--- src/rtl/seven_segment_scan_decoder.sv ---
// ============================================================================
// seven_segment_scan_decoder
//
// Watches a time-multiplexed seven-segment display drive and works out which
// hex digit each display position is showing. This is the reverse of a
// hex-to-seven-segment encoder. Typical users are a logic-analyser front end,
// a self-test block or a readback register block sitting on the display pins.
//
// How it works:
//   * The segment bus and the digit enables first pass through a 2-flop
//     synchroniser. Their polarity is then corrected so that 1 always means
//     "segment lit" and "digit selected".
//   * A run counter counts consecutive clocks on which the synchronised
//     {enable, segments} pair stays the same. It restarts on any change and
//     stops counting (saturates) at STABLE_CYCLES.
//   * A capture happens only on the clock where the run first reaches
//     STABLE_CYCLES, and only if the enable is exactly one-hot. So scan
//     transitions and glitches are ignored, and a pattern that is held for a
//     long time is still captured only once.
//   * Each capture updates the selected digit: a hex pattern, blank, or error.
//     When every digit has been captured since the last frame, frame_done
//     pulses.
//
// Parameters:
//   DIGITS          number of multiplexed digits (1..8)
//   STABLE_CYCLES   clocks a pattern must hold before it is captured (1..255)
//   SEG_ACTIVE_LOW  1: segment inputs are inverted before decoding
//   EN_ACTIVE_LOW   1: digit_enable inputs are inverted before use
//
// Ports:
//   clock         system clock; all logic runs on the rising edge
//   reset         asynchronous, active-high reset
//   segments      segment bus, bit6 = a .. bit0 = g
//   digit_enable  digit select; one-hot when valid
//   value         decoded nibbles; digit i is in bits [4i+3:4i]
//   digit_valid   per digit: the last capture was a hex pattern
//   digit_error   per digit: the last capture was neither hex nor blank
//   update        one-cycle pulse on any capture
//   frame_done    one-cycle pulse when every digit has been captured
// ============================================================================
module seven_segment_scan_decoder #(
    parameter int DIGITS         = 4,
    parameter int STABLE_CYCLES  = 4,
    parameter bit SEG_ACTIVE_LOW = 1'b0,
    parameter bit EN_ACTIVE_LOW  = 1'b0
) (
    input  logic                  clock,
    input  logic                  reset,
    input  logic [6:0]            segments,
    input  logic [DIGITS-1:0]     digit_enable,
    output logic [4*DIGITS-1:0]   value,
    output logic [DIGITS-1:0]     digit_valid,
    output logic [DIGITS-1:0]     digit_error,
    output logic                  update,
    output logic                  frame_done
);

    localparam int               RUN_W   = 8;
    localparam logic [RUN_W-1:0] RUN_MAX = RUN_W'(STABLE_CYCLES);

    // ------------------------------------------------------------------
    // Pattern decode. Returns {is_hex, nibble}. Any pattern that is not
    // in the table returns is_hex = 0.
    // ------------------------------------------------------------------
    function automatic logic [4:0] decode_hex(input logic [6:0] pat);
        logic [4:0] res;
        res = 5'b0_0000;
        case (pat)
            7'b1111110: res = 5'h10;
            7'b0110000: res = 5'h11;
            7'b1101101: res = 5'h12;
            7'b1111001: res = 5'h13;
            7'b0110011: res = 5'h14;
            7'b1011011: res = 5'h15;
            7'b1011111: res = 5'h16;
            7'b1110000: res = 5'h17;
            7'b1111111: res = 5'h18;
            7'b1111011: res = 5'h19;
            7'b1110111: res = 5'h1A;
            7'b0011111: res = 5'h1B;
            7'b1001110: res = 5'h1C;
            7'b0111101: res = 5'h1D;
            7'b1001111: res = 5'h1E;
            7'b1000111: res = 5'h1F;
            default:    res = 5'b0_0000;
        endcase
        return res;
    endfunction

    // ------------------------------------------------------------------
    // Input synchroniser (raw polarity).
    // ------------------------------------------------------------------
    logic [6:0]        seg_meta_reg;
    logic [6:0]        seg_sync_reg;
    logic [DIGITS-1:0] en_meta_reg;
    logic [DIGITS-1:0] en_sync_reg;

    always_ff @(posedge clock or posedge reset) begin
        if (reset) begin
            seg_meta_reg <= '0;
            seg_sync_reg <= '0;
            en_meta_reg  <= '0;
            en_sync_reg  <= '0;
        end else begin
            seg_meta_reg <= segments;
            seg_sync_reg <= seg_meta_reg;
            en_meta_reg  <= digit_enable;
            en_sync_reg  <= en_meta_reg;
        end
    end

    // Polarity-corrected view: 1 = lit / selected.
    logic [6:0]        seg_cur;
    logic [DIGITS-1:0] en_cur;

    assign seg_cur = seg_sync_reg ^ {7{SEG_ACTIVE_LOW}};
    assign en_cur  = en_sync_reg ^ {DIGITS{EN_ACTIVE_LOW}};

    // ------------------------------------------------------------------
    // Stability tracking. The previous corrected pair is stored so that the
    // run counter can restart on any change of either the enable or the
    // segment bus.
    // ------------------------------------------------------------------
    logic [6:0]        seg_last_reg;
    logic [DIGITS-1:0] en_last_reg;
    logic [RUN_W-1:0]  run_reg;
    logic [RUN_W-1:0]  run_next;
    logic              pattern_changed;
    logic              run_reached;
    logic              en_onehot;
    logic              capture;

    assign pattern_changed = ({en_cur, seg_cur} != {en_last_reg, seg_last_reg});

    // x & (x-1) clears the lowest set bit, so the result is zero only when
    // at most one bit was set.
    assign en_onehot = (en_cur != '0) &&
                       ((en_cur & (en_cur - DIGITS'(1))) == '0);

    always_comb begin
        run_next    = run_reg;
        run_reached = 1'b0;
        if (pattern_changed) begin
            run_next = RUN_W'(1);
        end else if (run_reg != RUN_MAX) begin
            run_next = run_reg + RUN_W'(1);
        end
        // Only the clock where the run first arrives at the threshold counts.
        // When STABLE_CYCLES is 1, a change itself is that arrival, even if
        // the previous run was already saturated.
        run_reached = (run_next == RUN_MAX) &&
                      (pattern_changed || (run_reg != RUN_MAX));
    end

    // A run that reaches the threshold while not one-hot is simply lost:
    // once the counter saturates it never reaches the threshold again.
    assign capture = run_reached && en_onehot;

    always_ff @(posedge clock or posedge reset) begin
        if (reset) begin
            seg_last_reg <= '0;
            en_last_reg  <= '0;
            run_reg      <= '0;
        end else begin
            seg_last_reg <= seg_cur;
            en_last_reg  <= en_cur;
            run_reg      <= run_next;
        end
    end

    // ------------------------------------------------------------------
    // Shared decode of the currently stable pattern.
    // ------------------------------------------------------------------
    logic [4:0] decoded;
    logic       pat_is_hex;
    logic       pat_is_blank;

    assign decoded      = decode_hex(seg_cur);
    assign pat_is_hex   = decoded[4];
    assign pat_is_blank = (seg_cur == 7'b000_0000);

    // ------------------------------------------------------------------
    // Frame tracking. The capture that completes a frame clears the mask
    // instead of setting its bit, so it does not count toward the next frame.
    // ------------------------------------------------------------------
    logic [DIGITS-1:0] seen_reg;
    logic [DIGITS-1:0] seen_or;
    logic [DIGITS-1:0] seen_next;
    logic              frame_complete;
    logic              update_reg;
    logic              frame_done_reg;

    always_comb begin
        seen_or        = seen_reg;
        frame_complete = 1'b0;
        seen_next      = seen_reg;
        if (capture) begin
            seen_or = seen_reg | en_cur;
        end
        frame_complete = capture && (seen_or == {DIGITS{1'b1}});
        seen_next      = frame_complete ? '0 : seen_or;
    end

    always_ff @(posedge clock or posedge reset) begin
        if (reset) begin
            seen_reg       <= '0;
            update_reg     <= 1'b0;
            frame_done_reg <= 1'b0;
        end else begin
            seen_reg       <= seen_next;
            update_reg     <= capture;
            frame_done_reg <= frame_complete;
        end
    end

    assign update     = update_reg;
    assign frame_done = frame_done_reg;

    // ------------------------------------------------------------------
    // Per-digit result registers. A digit changes only when it is the one
    // selected by the capturing enable. A blank or error pattern leaves the
    // last good nibble in place.
    // ------------------------------------------------------------------
    genvar gi;
    generate
        for (gi = 0; gi < DIGITS; gi++) begin : g_digit
            logic [3:0] nibble_reg;
            logic       valid_reg;
            logic       error_reg;
            logic       hit;

            assign hit = capture && en_cur[gi];

            always_ff @(posedge clock or posedge reset) begin
                if (reset) begin
                    nibble_reg <= 4'h0;
                    valid_reg  <= 1'b0;
                    error_reg  <= 1'b0;
                end else if (hit) begin
                    if (pat_is_hex) begin
                        nibble_reg <= decoded[3:0];
                        valid_reg  <= 1'b1;
                        error_reg  <= 1'b0;
                    end else begin
                        valid_reg  <= 1'b0;
                        error_reg  <= !pat_is_blank;
                    end
                end
            end

            assign value[4*gi +: 4] = nibble_reg;
            assign digit_valid[gi]  = valid_reg;
            assign digit_error[gi]  = error_reg;
        end
    endgenerate

endmodule

--- config.mk ---
export PLATFORM = asap7
export DESIGN_NAME = seven_segment_scan_decoder
export DESIGN_NICKNAME = d
export VERILOG_FILES = /design/src/rtl/seven_segment_scan_decoder.sv
export SDC_FILE = /design/constraint.sdc
export NUM_CORES = 1
export LEC_CHECK = 0
export ABC_AREA = 1
export BUFFER_PORTS_ARGS = -buffer_cell BUFx2_ASAP7_75t_R
export CORE_MARGIN = 1.2
export CORE_UTILIZATION = 45
export CORNER = TC
export CTS_BUF_LIST = BUFx4_ASAP7_75t_R
export DETAILED_ROUTE_END_ITERATION = 8
export GPL_TIMING_DRIVEN = 0
export PLACE_DENSITY_LB_ADDON = 0.12
export SETUP_SLACK_MARGIN = 2.0
export SLEW_MARGIN = 20
export SYNTH_ARGS = -nofsm -noshare
export SYNTH_HDL_FRONTEND = slang
export SYNTH_SLANG_ARGS = --single-unit
--- constraint.sdc ---
# times in ps, capacitances in fF
create_clock -name clock -period 360 [get_ports clock]
set_input_delay 36 -clock clock [delete_from_list [all_inputs] [get_ports clock]]
set_output_delay 36 -clock clock [all_outputs]
set_load 2 [all_outputs]
### After elaboration in Yosys (flattened, before gate mapping)

Index checks and enable logic that the tools add are counted.

* eq/ne operators: 20
* mux-type cells: 7
* reductions and logical operators: 17
* add/subtract/negate cells: 2
* bitwise gates (word level): 2

Operator list (count)
* $eq 7x7->1 const B: 12
* $pmux 5 s16: 1
* $eq 7x6->1 const B: 3
* $mux 8: 2
* $ne 11x11->1: 1
* $add 8x1->8 const B: 1
* $eq 8x3->1 const B: 1
* $logic_and 1x1->1: 8
* $mux 4: 2
* $ne 8x3->1 const B: 1
* $reduce_and 2->1: 4
* $eq 7x5->1 const B: 1
* $logic_not 7->1: 1
* $and 4x4->4: 1
* $eq 4x4->1 const B: 1
* $logic_not 4->1: 1
* $or 4x4->4: 1
* $reduce_bool 4->1: 1
* $sub 4x1->4 const B: 1
* $mux 1: 2
* $logic_not 1->1: 1
* $logic_or 1x1->1: 1

* bits in registers: 71

### Logic depth before layout (Yosys ltp)

Gate-level depths: netlist of run 1.

* word-level depth: 10
* depth in mapped cells: 13

### Worst setup path before layout of run 1

Ideal clock, no wire load.

* path kind: register -> register
* start: register run_reg[0]
* end: register g_digit[2].nibble_reg[0]
* stages on the path, launching flop included: 11
* arrival: 332.1 ps
* required time: 333.1 ps
* buffers on the path: 0
* setup time: 26.9 ps
* slack: 1.0 ps
* cells stage by stage: DFFASRHQNx1 NOR2x2 NAND2x1 XNOR2x2 NAND2x1 NOR2x1 NAND3x1 NOR3x2 NAND2x2 NOR2x2 OAI21x1

* longest elaborated chain between the ends: 8
* elaborated cells on any way between the ends: 10
* those cells by class: 1 x add/sub; 2 x eq/ne; 2 x mux; 5 x reduce/logical

Ends and longest elaborated chain
* from (decl): RTL line 126 `logic [RUN_W-1:0] run_reg;`
* from (signal assigned): RTL line 167 `run_reg <= run_next;`
* $add 8x1->8 or $ne 8x3->1 (tied branches): RTL line 146, 145, 152
* $mux 8: RTL line 145 `end else if (run_reg != RUN_MAX) begin`
* $mux 8: RTL line 143 `if (pattern_changed) begin`
* $eq 8x3->1: RTL line 151 `run_reached = (run_next == RUN_MAX) &&`
* $logic_and 1x1->1 *: RTL line 151
* $logic_and 1x1->1 *: RTL line 157 `assign capture = run_reached && en_onehot;`
* net capture: RTL line 131 `logic capture;`
* $logic_and 1x1->1 *: RTL line 232 `assign hit = capture && en_cur[gi];`
* $reduce_and 2->1 (no line) *
* to (signal assigned): RTL line 241 `nibble_reg <= decoded[3:0];`
* to (decl): RTL line 227 `logic [3:0] nibble_reg;`

The timed path passes the listed nets; every way through them passes the cells marked *.
A chain may end at the register's enable or synchronous reset.

### Worst setup path in the final report of run 1

* start: register seg_sync_reg[2] (netlist: seg_cur[2])
* end: register g_digit[2].nibble_reg[1]

* longest elaborated chain between the ends: 7
* elaborated cells on any way between the ends: 25
* those cells by class: 18 x eq/ne; 2 x mux; 5 x reduce/logical

Ends and longest elaborated chain
* from (decl): RTL line 94 `logic [6:0] seg_sync_reg;`
* from (signal assigned): RTL line 106 `seg_sync_reg <= seg_meta_reg;`
* $ne 11x11->1: RTL line 133 `assign pattern_changed = ({en_cur, seg_cur} != {en_last_reg, seg_last_reg});`
* $mux 8: RTL line 143
* net run_next[6]: RTL line 127 `logic [RUN_W-1:0] run_next;`
* $eq 8x3->1: RTL line 151
* $logic_and 1x1->1: RTL line 151
* $logic_and 1x1->1: RTL line 157
* net capture: RTL line 131
* $logic_and 1x1->1: RTL line 232
* $reduce_and 2->1 (no line)

The timed path passes the listed nets, and every way through them passes these cells.

==> flow_metrics.py, run 1 <==
metrics = {
    "outcome": {
        "status": "finished clean",
    },
    "power": {
        "max-vdd-ir-drop_v": 0.00177,
        "switching_power_w": 0.000118,
        "pwr_density_cell_nw_per_um2": 5400,
        "pwr-share-comb_pct": 14.6,
        "pwr-share-seq_pct": 45.5,
        "p_int_w": 0.000236,
        "clock_power_share_pct": 39.9,
        "switching_share_pct": 33.2,
        "leakage_nw": 49.5,
    },
    "placed_design": {
        "placed_area_sq_um": 59.1,
        "gp_congestion": 0.545,
        "pre_cts_ws_ps": -28.7,
        "port_buffers": 38,
        "hpwl_microns": 576,
    },
    "route": {
        "viasPerCell": 5.39,
        "wl_m3_microns": 396,
        "firstDrtPassIters": 3,
        "drt_iter0_drc": 69,
        "drcViolationCount": 0,
        "wl_m4_microns": 56,
        "num_vias": 3095,
        "antenna_left": 0,
        "wl_m2_microns": 294,
        "wire_per_inst_microns": 1.34,
        "routed_wl_microns": 769,
    },
    "setup_path": {
        "arrival_ps": 404,
        "r2r-end": "g_digit[2].nibble_reg[1]$_DFFE_PP0P_",
        "regToRegStartpoint": "seg_cur[2]$_DFF_PP0_",
        "path_class": "register to register",
        "worstPathRequired_ps": 404,
        "end_kind": "register",
        "cp_max_fo": 8,
        "worstSetupStartpointType": "register",
        "reg2reg_slack_ps": 0.4,
        "r2r.worst_path.cells": 12,
    },
    "die": {
        "core_area_sq_um": 108,
        "initial_core_util_pct": 46.7,
        "fp.dieH_microns": 13.0,
        "die-area_sq_um": 169,
        "placementRows": 38,
        "ioPinCount": 39,
        "die_w_microns": 13.0,
    },
    "timing": {
        "clock.fmax_ghz": 2.78,
        "worst_slack_ps": 0.381,
        "fin_crit_sh_pct": 99.9,
        "slew_headroom_pct": 78.1,
        "hold_violations": 0,
        "worst_pin_slew_ps": 70.1,
        "rsz0062_at_grt": "yes",
        "setup_viol": 0,
        "tns_ps": 0,
        "period_minus_slack_ps": 360,
        "finClkSkew_ps": 3.99,
        "slew_viol_final": 0,
    },
    "min_path": {
        "min_from": "segments[0]",
        "hold_path_end": "seg_meta_reg[0]$_DFF_PP0_",
        "hp-class": "input port to register",
        "holdPathStages": 3,
    },
    "clock_network": {
        "cts.sinks": 71,
        "clk_latency_ps": 63,
        "cts.clk_slew.worst_paths_ps": 24,
        "cts_buffers": 9,
        "clk_path_buf_depth": 2,
        "cts_tree": "built",
        "htreeDepth": 3,
        "clock_tree.root_cell": "BUFx4",
    },
    "grt": {
        "grt_pass1_wl_microns": 1330,
        "grt_pass1_vias": 2945,
        "overflow": 0,
        "grtUsageTotal_pct": 6.16,
        "grt_max_degree": 33,
    },
    "logic_synthesis": {
        "yosys.area.top_type": "DFFASRHQNx1",
        "seq_area_frac_synth_pct": 53.3,
        "yosys-top-cells-area": "DFFASRHQNx1, NAND2x1, INVx1",
        "syn_area_per_cell_sq_um": 0.158,
        "synth_area_sq_um": 50.5,
        "yosys_warnings": 1,
        "synth_top_area_share_pct": 53.3,
        "syn_inst": 320,
        "ys_ff_latch": 71,
        "synth.distinct_cells": 33,
    },
    "finish": {
        "multi_input_area_sq_um": 19.8,
        "final_area_sq_um": 65.6,
        "nFillCells": 586,
        "antenna_cells": 0,
        "largest_reg_flops": 16,
        "layout.nets": 506,
        "seqCellArea_sq_um": 26.9,
        "drive_gt1_share_pct": 36.9,
        "final_core_util_pct": 60.7,
        "areaGrowthSynthToFinish_pct": 29.9,
    },
    "job": {
        "maxCapViolCount": 0,
    },
}
## area by class of cell
cell class | instances | share of cell area, %
flip-flops and latches | 71 | 41.1
multi-input cells | 168 | 30.2
repair buffers | 92 | 11.9
inverters | 70 | 5.14
tie cells | 71 | 4.74
well taps | 76 | 3.38
clock buffers | 10 | 1.56
plain buffers | 10 | 1.33
clock inverters | 6 | 0.690
## how the worst max path moves through the flow
stage / start / to / slack [ps] / cells after the start
global route: en_cur[0]$_DFF_PP0_ / g_digit[2].nibble_reg[1]$_DFFE_PP0P_ / -18 / 12
detailed placement: seg_cur[6]$_DFF_PP0_ / g_digit[2].nibble_reg[1]$_DFFE_PP0P_ / -29 / 12
global placement: seg_cur[6]$_DFF_PP0_ / g_digit[2].nibble_reg[1]$_DFFE_PP0P_ / -23 / 12
floorplan: run_reg[0]$_DFF_PP0_ / g_digit[2].nibble_reg[0]$_DFFE_PP0P_ / 1 / 10
finish: seg_cur[2]$_DFF_PP0_ / g_digit[2].nibble_reg[1]$_DFFE_PP0P_ / 0.4 / 12
CTS: seg_cur[1]$_DFF_PP0_ / g_digit[2].nibble_reg[1]$_DFFE_PP0P_ / -6 / 11
## per-layer routing
metal / vias up / share of wire, % / global-route usage (%)
M1: 1239 / - / -
M7: - / 0 / 0
M5: 0 / 2.7 / 2.48
M2: 1719 / 38 / 13.5
M6: 0 / 0 / 0
M3: 115 / 51 / 12.3
M4: 22 / 7.3 / 2.07
## worst max-delay path, cell delays in order, from the launching register on
cell and delay [ps]:
DFFASRHQNx1 76, XOR2x2 42, NOR2x1 13, AND2x4 24
INVx4 11, NOR3x2 19, INVx4 15, NOR2x2 14
NOR3x2 37, NAND2x2 25, NOR2x2 30, NAND2x1 17
OAI21x1 10
## layout by cell type (no fill, tap or decap), types with 10 or more instances in the layout
| master | Yosys | layout |
|---|---|---|
| BUFx2 | 8 | 70 |
| NAND2x1 | 33 | 33 |
| BUFx3 | 0 | 24 |
| XOR2x2 | 11 | 11 |
| INVx2 | 5 | 13 |
| BUFx4 | 0 | 10 |
| OAI21x1 | 19 | 19 |
| TIEHIx1 | 1 | 71 |
| INVx1 | 63 | 55 |
| DFFASRHQNx1 | 71 | 71 |
| NOR2x1 | 21 | 20 |
## kinds of logic (layout without fill, tap and decap cells)
kind of cell	count (synthesis)	in the layout	synth area share, %
other	1	71	0.0867
DFF	71	71	53.3
AOI/OAI and AO/OA	38	38	8.58
and+or+nand+nor	108	108	22.8
buffers and inverters	80	188	8.12
xor gates and xnor gates	22	22	7.05
## stage by stage
| step | power (W) | instances | hold slack, ps |
|---|---|---|---|
| floorplan | 0.000200 | 390 | 25.6 |
| global placement | 0.000206 | 504 | 41.4 |
| detailed placement | 0.000208 | 506 | 41.5 |
| CTS | 0.000354 | 564 | 3.08 |
| global route | 0.000367 | 574 | 0.707 |
| finish | 0.000354 | 574 | 4.91 |
## synth_stat cells, drive strengths merged
cell type	number
OR3	8
OAI21	19
BUF	10
AO21	8
NAND3	4
TIEHI	1
AND3	7
AND2	6
NOR3	4
OR5	2
XNOR2	10
OR4	2
NAND2	39
AOI21	5
AND4	7
NOR2	29
XOR2	12
DFFASRHQN	71
INV	70
OA21	1
OAI22	5
## what timing repair did
item,4_1_cts,5_1_grt
endpoints found under the setup margin,25,28
resized for setup,6,13
pin swaps,14,12
hold buffers,24,0
hold endpoints to repair,31,0
setup buffers,18,10
## power groups by stage
stage	Combinational [W]	Sequential, W	Clock [W]
6_report	0.0000517	0.000161	0.000141
5_1_grt	0.0000547	0.000161	0.000151
4_1_cts	0.0000495	0.000161	0.000143
3_5_place_dp	0.0000415	0.000167	0
3_3_place_gp	0.0000389	0.000167	0
2_1_floorplan	0.0000339	0.000167	0
Note: power is estimated with default switching activity, not from simulation.
==> run 2, diff against run 1 <==
- clock period: 360 -> 390 ps (I/O delays scaled with it)
==> run 2 against run 1 <==
Core utilization down 1.7 points. Clock skew shrank 0.41 ps. Final area decreased by 2.9%. Critical path depth is the same. Die area is the same. Routed wire length fell by 2.1%. Clock power decreased by 9%. Sequential cell count is the same. Via count fell by 3.7%. Largest power group unchanged.
==> flow_metrics.py, run 2 (synthesis gave the netlist of run 1 again) <==
metrics = {
    "outcome": {
        "status": "finished clean",
    },
    "grt": {
        "grt_pass1_wl_microns": 1290,
        "grtUsageTotal_pct": 5.90,
        "grt_max_degree": 32,
        "overflow": 0,
        "grt_pass1_vias": 2850,
    },
    "power": {
        "pwr-share-seq_pct": 46.4,
        "max-vdd-ir-drop_v": 0.00159,
        "pwr-share-comb_pct": 13.6,
        "clock_power_share_pct": 40.0,
        "p_int_w": 0.000218,
        "finalPower_w": 0.000322,
        "switching_share_pct": 32.2,
        "pwr_density_cell_nw_per_um2": 5050,
        "leakage_nw": 46.2,
        "switching_power_w": 0.000103,
    },
    "die": {
        "ioPinCount": 39,
        "initial_core_util_pct": 46.7,
        "fp.dieH_microns": 13.0,
        "placementRows": 38,
        "die_w_microns": 13.0,
        "die-area_sq_um": 169,
        "core_area_sq_um": 108,
    },
    "timing": {
        "hold_violations": 0,
        "setup_viol": 0,
        "finClkSkew_ps": 3.59,
        "tns_ps": 0,
        "worst_pin_slew_ps": 69.9,
        "clock.fmax_ghz": 2.70,
        "rsz0062_at_grt": "no",
        "worst_slack_ps": 19.9,
        "period_minus_slack_ps": 370,
        "fin_crit_sh_pct": 94.9,
        "slew_viol_final": 0,
        "slew_headroom_pct": 78.2,
    },
    "route": {
        "wl_m3_microns": 383,
        "routed_wl_microns": 753,
        "firstDrtPassIters": 3,
        "antenna_left": 0,
        "num_vias": 2982,
        "wire_per_inst_microns": 1.35,
        "wl_m2_microns": 290,
        "drt_iter0_drc": 42,
        "wl_m4_microns": 58,
        "drcViolationCount": 0,
        "viasPerCell": 5.33,
    },
    "setup_path": {
        "crit_chain": "XNOR2x2 -> NAND2x1 -> NOR2x1 -> NAND2x2 -> NOR3x2 -> INVx4 -> NOR2x2 -> NOR3x2 -> NAND2x2 -> NOR2x2 -> NAND2x1 -> OAI21x1",
        "end_kind": "register",
        "reg2reg_slack_ps": 20,
        "arrival_ps": 414,
        "critPathSlowestCell": "DFFASRHQNx1",
        "cp_slowest_stage_delay_ps": 72,
        "worstSetupStartpointType": "register",
        "path_class": "register to register",
        "cp_max_fo": 8,
        "worstPathRequired_ps": 434,
    },
    "clock_network": {
        "cts_buffers": 9,
        "cts_tree": "built",
        "clk_latency_ps": 62,
        "clk_path_buf_depth": 2,
        "cts.sinks": 71,
        "clock_tree.root_cell": "BUFx4",
        "htreeDepth": 3,
        "cts.clk_slew.worst_paths_ps": 22,
    },
    "min_path": {
        "hp-class": "input port to async pin",
    },
    "finish": {
        "mostFrequentLayoutCells": "DFFASRHQNx1, TIEHIx1, BUFx2",
        "layout.nets": 491,
        "areaGrowthSynthToFinish_pct": 26.1,
        "drive_gt1_share_pct": 32.9,
        "largest_reg_flops": 16,
        "antenna_cells": 0,
    },
    "placed_design": {
        "gp_congestion": 0.542,
        "hpwl_microns": 576,
        "pre_cts_ws_ps": 3.16,
        "port_buffers": 38,
    },
    "job": {
        "maxCapViolCount": 0,
    },
}
==> run 2: through the flow <==
step                util [%]  instance area [sq um]  hold WS, ps  cells
finish                  58.9                   63.7         2.54    559
global route            58.9                   63.7        0.863    559
detailed placement      54.8                   59.2         44.5    506
global placement        54.2                   58.5         44.4    504
floorplan                  -                   53.5         28.6    390
CTS                     57.7                   62.3         3.00    545
==> run 2: power by group through the flow <==
| stage | Combinational [W] | Clock [W] | Sequential, W |
|---|---|---|---|
| floorplan | 0.0000313 | 0 | 0.000154 |
| global placement | 0.0000360 | 0 | 0.000154 |
| detailed placement | 0.0000384 | 0 | 0.000154 |
| CTS | 0.0000422 | 0.000131 | 0.000150 |
| global route | 0.0000463 | 0.000138 | 0.000150 |
| finish | 0.0000437 | 0.000129 | 0.000149 |
==> run 2: worst paths after layout <==
path	start	cells after the start	end
worst min register to register	seg_meta_reg[2]$_DFF_PP0_	1	seg_cur[2]$_DFF_PP0_
max in group asynchronous	reset	5	seg_last_reg[3]$_DFF_PP0_
worst min-delay path	reset	3	run_reg[2]$_DFF_PP0_
worst max register to register	en_cur[2]$_DFF_PP0_	12	g_digit[0].nibble_reg[1]$_DFFE_PP0P_
min in group clock	segments[0]	3	seg_meta_reg[0]$_DFF_PP0_
worst max-delay path	en_cur[2]$_DFF_PP0_	12	g_digit[0].nibble_reg[1]$_DFFE_PP0P_
==> run 2: worst max-delay path, delay by kind of cell, from the launching register on <==
kind | cells | cell delay (ps)
simple gates | 9 | 204
flops | 1 | 72
xor+xnor | 1 | 46
buf+inv | 1 | 15
compound gates | 1 | 10
==> run 2: final cells by class <==
class                   instances  area, sq um
plain buffers                  10        0.875
repair buffers                 77         6.31
fillers                       601         44.4
clock buffers                  11         1.12
well taps                      76         2.22
multi-input cells             168         19.6
tie cells                      71         3.11
clock inverters                 5        0.321
inverters                      70         3.25
flip-flops and latches         71         26.9
==> run 2: metal layers <==
metal  track usage, %  share of wire [%]
M2               13.0                 39
M3               11.8                 51
M4               2.29                7.7
M5               1.96                2.7
M6                  0                  0
M7                  0                  0
==> run 2: repair_timing <==
| item | in CTS | in global routing |
|---|---|---|
| setup buffers | 0 | 14 |
| hold endpoints to repair | 31 | 0 |
| resized for setup | 0 | 1 |
| hold buffers | 23 | 0 |
| setup endpoints to repair | 0 | 19 |
==> run 3, diff against run 2 <==
- RECOVER_POWER: not set -> 25
- TNS_END_PERCENT: not set -> 20
==> run 3 against run 2 <==
First-iteration DRC count stayed put. Cell count stayed put. Core utilization is 0.26 points lower. Global-route usage stayed put. Non-clock buffer count stayed put. Register-to-register slack hardly changed. Largest cell class unchanged. Critical path depth stayed put. Routed wire length stayed put. Combinational power is 2% lower. Final area is 0.44% lower.
==> flow_metrics.py, run 3 (synthesis gave the netlist of run 1 again) <==
metrics = {
    "outcome": {
        "status": "finished clean",
    },
    "die": {
        "die_w_microns": 13.0,
        "ioPinCount": 39,
        "die-area_sq_um": 169,
        "placementRows": 38,
        "initial_core_util_pct": 46.7,
        "core_area_sq_um": 108,
        "fp.dieH_microns": 13.0,
    },
    "setup_path": {
        "cp_slowest_stage_delay_ps": 72,
        "path_delay_family": "simple AND/OR/NAND/NOR gates",
        "cp.buffers_inverters": 1,
        "crit_chain": "XNOR2x2 -> NAND2x1 -> NOR2x1 -> NAND2x2 -> NOR3x2 -> INVx4 -> NOR2x2 -> NOR3x2 -> NAND2x2 -> NOR2x2 -> NAND2x1 -> OAI21x1",
        "end_kind": "register",
        "cp_max_fo": 8,
        "worstSetupStartpointType": "register",
        "critPathSlowestCell": "DFFASRHQNx1",
        "path_class": "register to register",
        "arrival_ps": 414,
        "worstPathRequired_ps": 434,
    },
    "placed_design": {
        "pre_cts_ws_ps": 3.16,
        "gp_congestion": 0.542,
        "dp.cells": 506,
        "port_buffers": 38,
        "hpwl_microns": 576,
    },
    "route": {
        "drcViolationCount": 0,
        "num_vias": 2983,
        "viasPerCell": 5.34,
        "firstDrtPassIters": 3,
        "antenna_left": 0,
        "routed_wl_microns": 753,
        "wire_per_inst_microns": 1.35,
        "wl_m2_microns": 290,
        "wl_m3_microns": 384,
        "drt_iter0_drc": 42,
        "wl_m4_microns": 58,
    },
    "timing": {
        "finClkSkew_ps": 3.59,
        "period_minus_slack_ps": 370,
        "rsz0062_at_grt": "no",
        "setup_viol": 0,
        "clock.fmax_ghz": 2.70,
        "worst_pin_slew_ps": 175,
        "hold_violations": 0,
        "tns_ps": 0,
        "slew_headroom_pct": 45.3,
        "worst_slack_ps": 19.9,
        "fin_crit_sh_pct": 94.9,
        "slew_viol_final": 0,
    },
    "clock_network": {
        "htreeDepth": 3,
        "cts.sinks": 71,
        "clk_path_buf_depth": 2,
        "cts.clk_slew.worst_paths_ps": 22,
        "cts_buffers": 9,
        "clk_latency_ps": 62,
        "cts_tree": "built",
        "clock_tree.root_cell": "BUFx4",
    },
    "grt": {
        "grt_max_degree": 32,
        "overflow": 0,
        "grt_pass1_vias": 2850,
        "grtUsageTotal_pct": 5.90,
        "grt_pass1_wl_microns": 1290,
    },
    "finish": {
        "drive_gt1_share_pct": 32.7,
        "areaGrowthSynthToFinish_pct": 25.6,
        "largest_reg_flops": 16,
        "antenna_cells": 0,
        "layout.nets": 491,
        "fin_cells": 559,
        "mostFrequentLayoutCells": "DFFASRHQNx1, TIEHIx1, BUFx2",
        "final_core_util_pct": 58.7,
    },
    "power": {
        "pwr-share-comb_pct": 13.3,
        "p_int_w": 0.000217,
        "max-vdd-ir-drop_v": 0.00159,
        "pwr-share-seq_pct": 46.5,
        "clock_power_share_pct": 40.2,
        "leakage_nw": 45.7,
        "switching_power_w": 0.000103,
        "switching_share_pct": 32.2,
        "pwr_density_cell_nw_per_um2": 5060,
    },
    "min_path": {
        "hp-class": "input port to register",
    },
    "job": {
        "maxCapViolCount": 0,
    },
}
## run 3: changes by cell type in the layout (fill, tap and decap cells not counted)
cell     change
INVx1        +1
BUFx2        +1
BUFx16f      -1
INVx3        -1
## run 3: area by class of cell
cell class	count	area [sq um]
Buffer	10	0.875
Clock buffer	11	1.12
Clock inverter	5	0.321
Fill cell	605	44.6
Inverter	70	3.22
Multi-Input combinational cell	168	19.6
Sequential cell	71	26.9
Tap cell	76	2.22
Tie cell	71	3.11
Timing Repair Buffer	77	6.07
## run 3: path summary, 6_finish.rpt
path,start,end,slack (ps),cells after the start
hold / removal,segments[0],seg_meta_reg[0]$_DFF_PP0_,9,3
min in group asynchronous,reset,run_reg[2]$_DFF_PP0_,31,3
max in group asynchronous,reset,seg_last_reg[3]$_DFF_PP0_,187,5
setup reg to reg,en_cur[2]$_DFF_PP0_,g_digit[0].nibble_reg[1]$_DFFE_PP0P_,20,12
hold reg to reg,seg_meta_reg[2]$_DFF_PP0_,seg_cur[2]$_DFF_PP0_,45,1
setup / recovery,en_cur[2]$_DFF_PP0_,g_digit[0].nibble_reg[1]$_DFFE_PP0P_,20,12
## run 3: worst min-delay path, delay by kind of cell
kind                   cells  cell delay [ps]
buffers and inverters      3               48
## run 3: power by group through the flow
stage	Combinational, W	Clock [W]	Sequential, W
2_1_floorplan	0.0000313	0	0.000154
3_3_place_gp	0.0000360	0	0.000154
3_5_place_dp	0.0000384	0	0.000154
4_1_cts	0.0000422	0.000131	0.000150
5_1_grt	0.0000453	0.000138	0.000150
6_report	0.0000427	0.000129	0.000149
## run 3: layer usage
layer	vias up	track usage (%)	part of all wire, %
M1	1210	-	-
M2	1659	13.0	39
M3	96	11.8	51
M4	18	2.29	7.7
M5	0	1.96	2.7
M6	0	0	0
M7	-	0	0
## run 3: repair_timing
action	4_1_cts	5_1_grt
gates resized for setup	0	1
endpoints found under the setup margin	0	19
hold buffers	23	0
endpoints found under the hold margin	31	0
setup buffers	0	14
## run 3: metrics by stage
| step | area (sq um) | total power (W) | hold slack [ps] |
|---|---|---|---|
| 2_1_floorplan | 53.5 | 0.000185 | 28.6 |
| 3_3_place_gp | 58.5 | 0.000190 | 44.4 |
| 3_5_place_dp | 59.2 | 0.000192 | 44.5 |
| 4_1_cts | 62.3 | 0.000323 | 3.00 |
| 5_1_grt | 63.4 | 0.000333 | 5.43 |
| 6_report | 63.4 | 0.000321 | 9.28 |
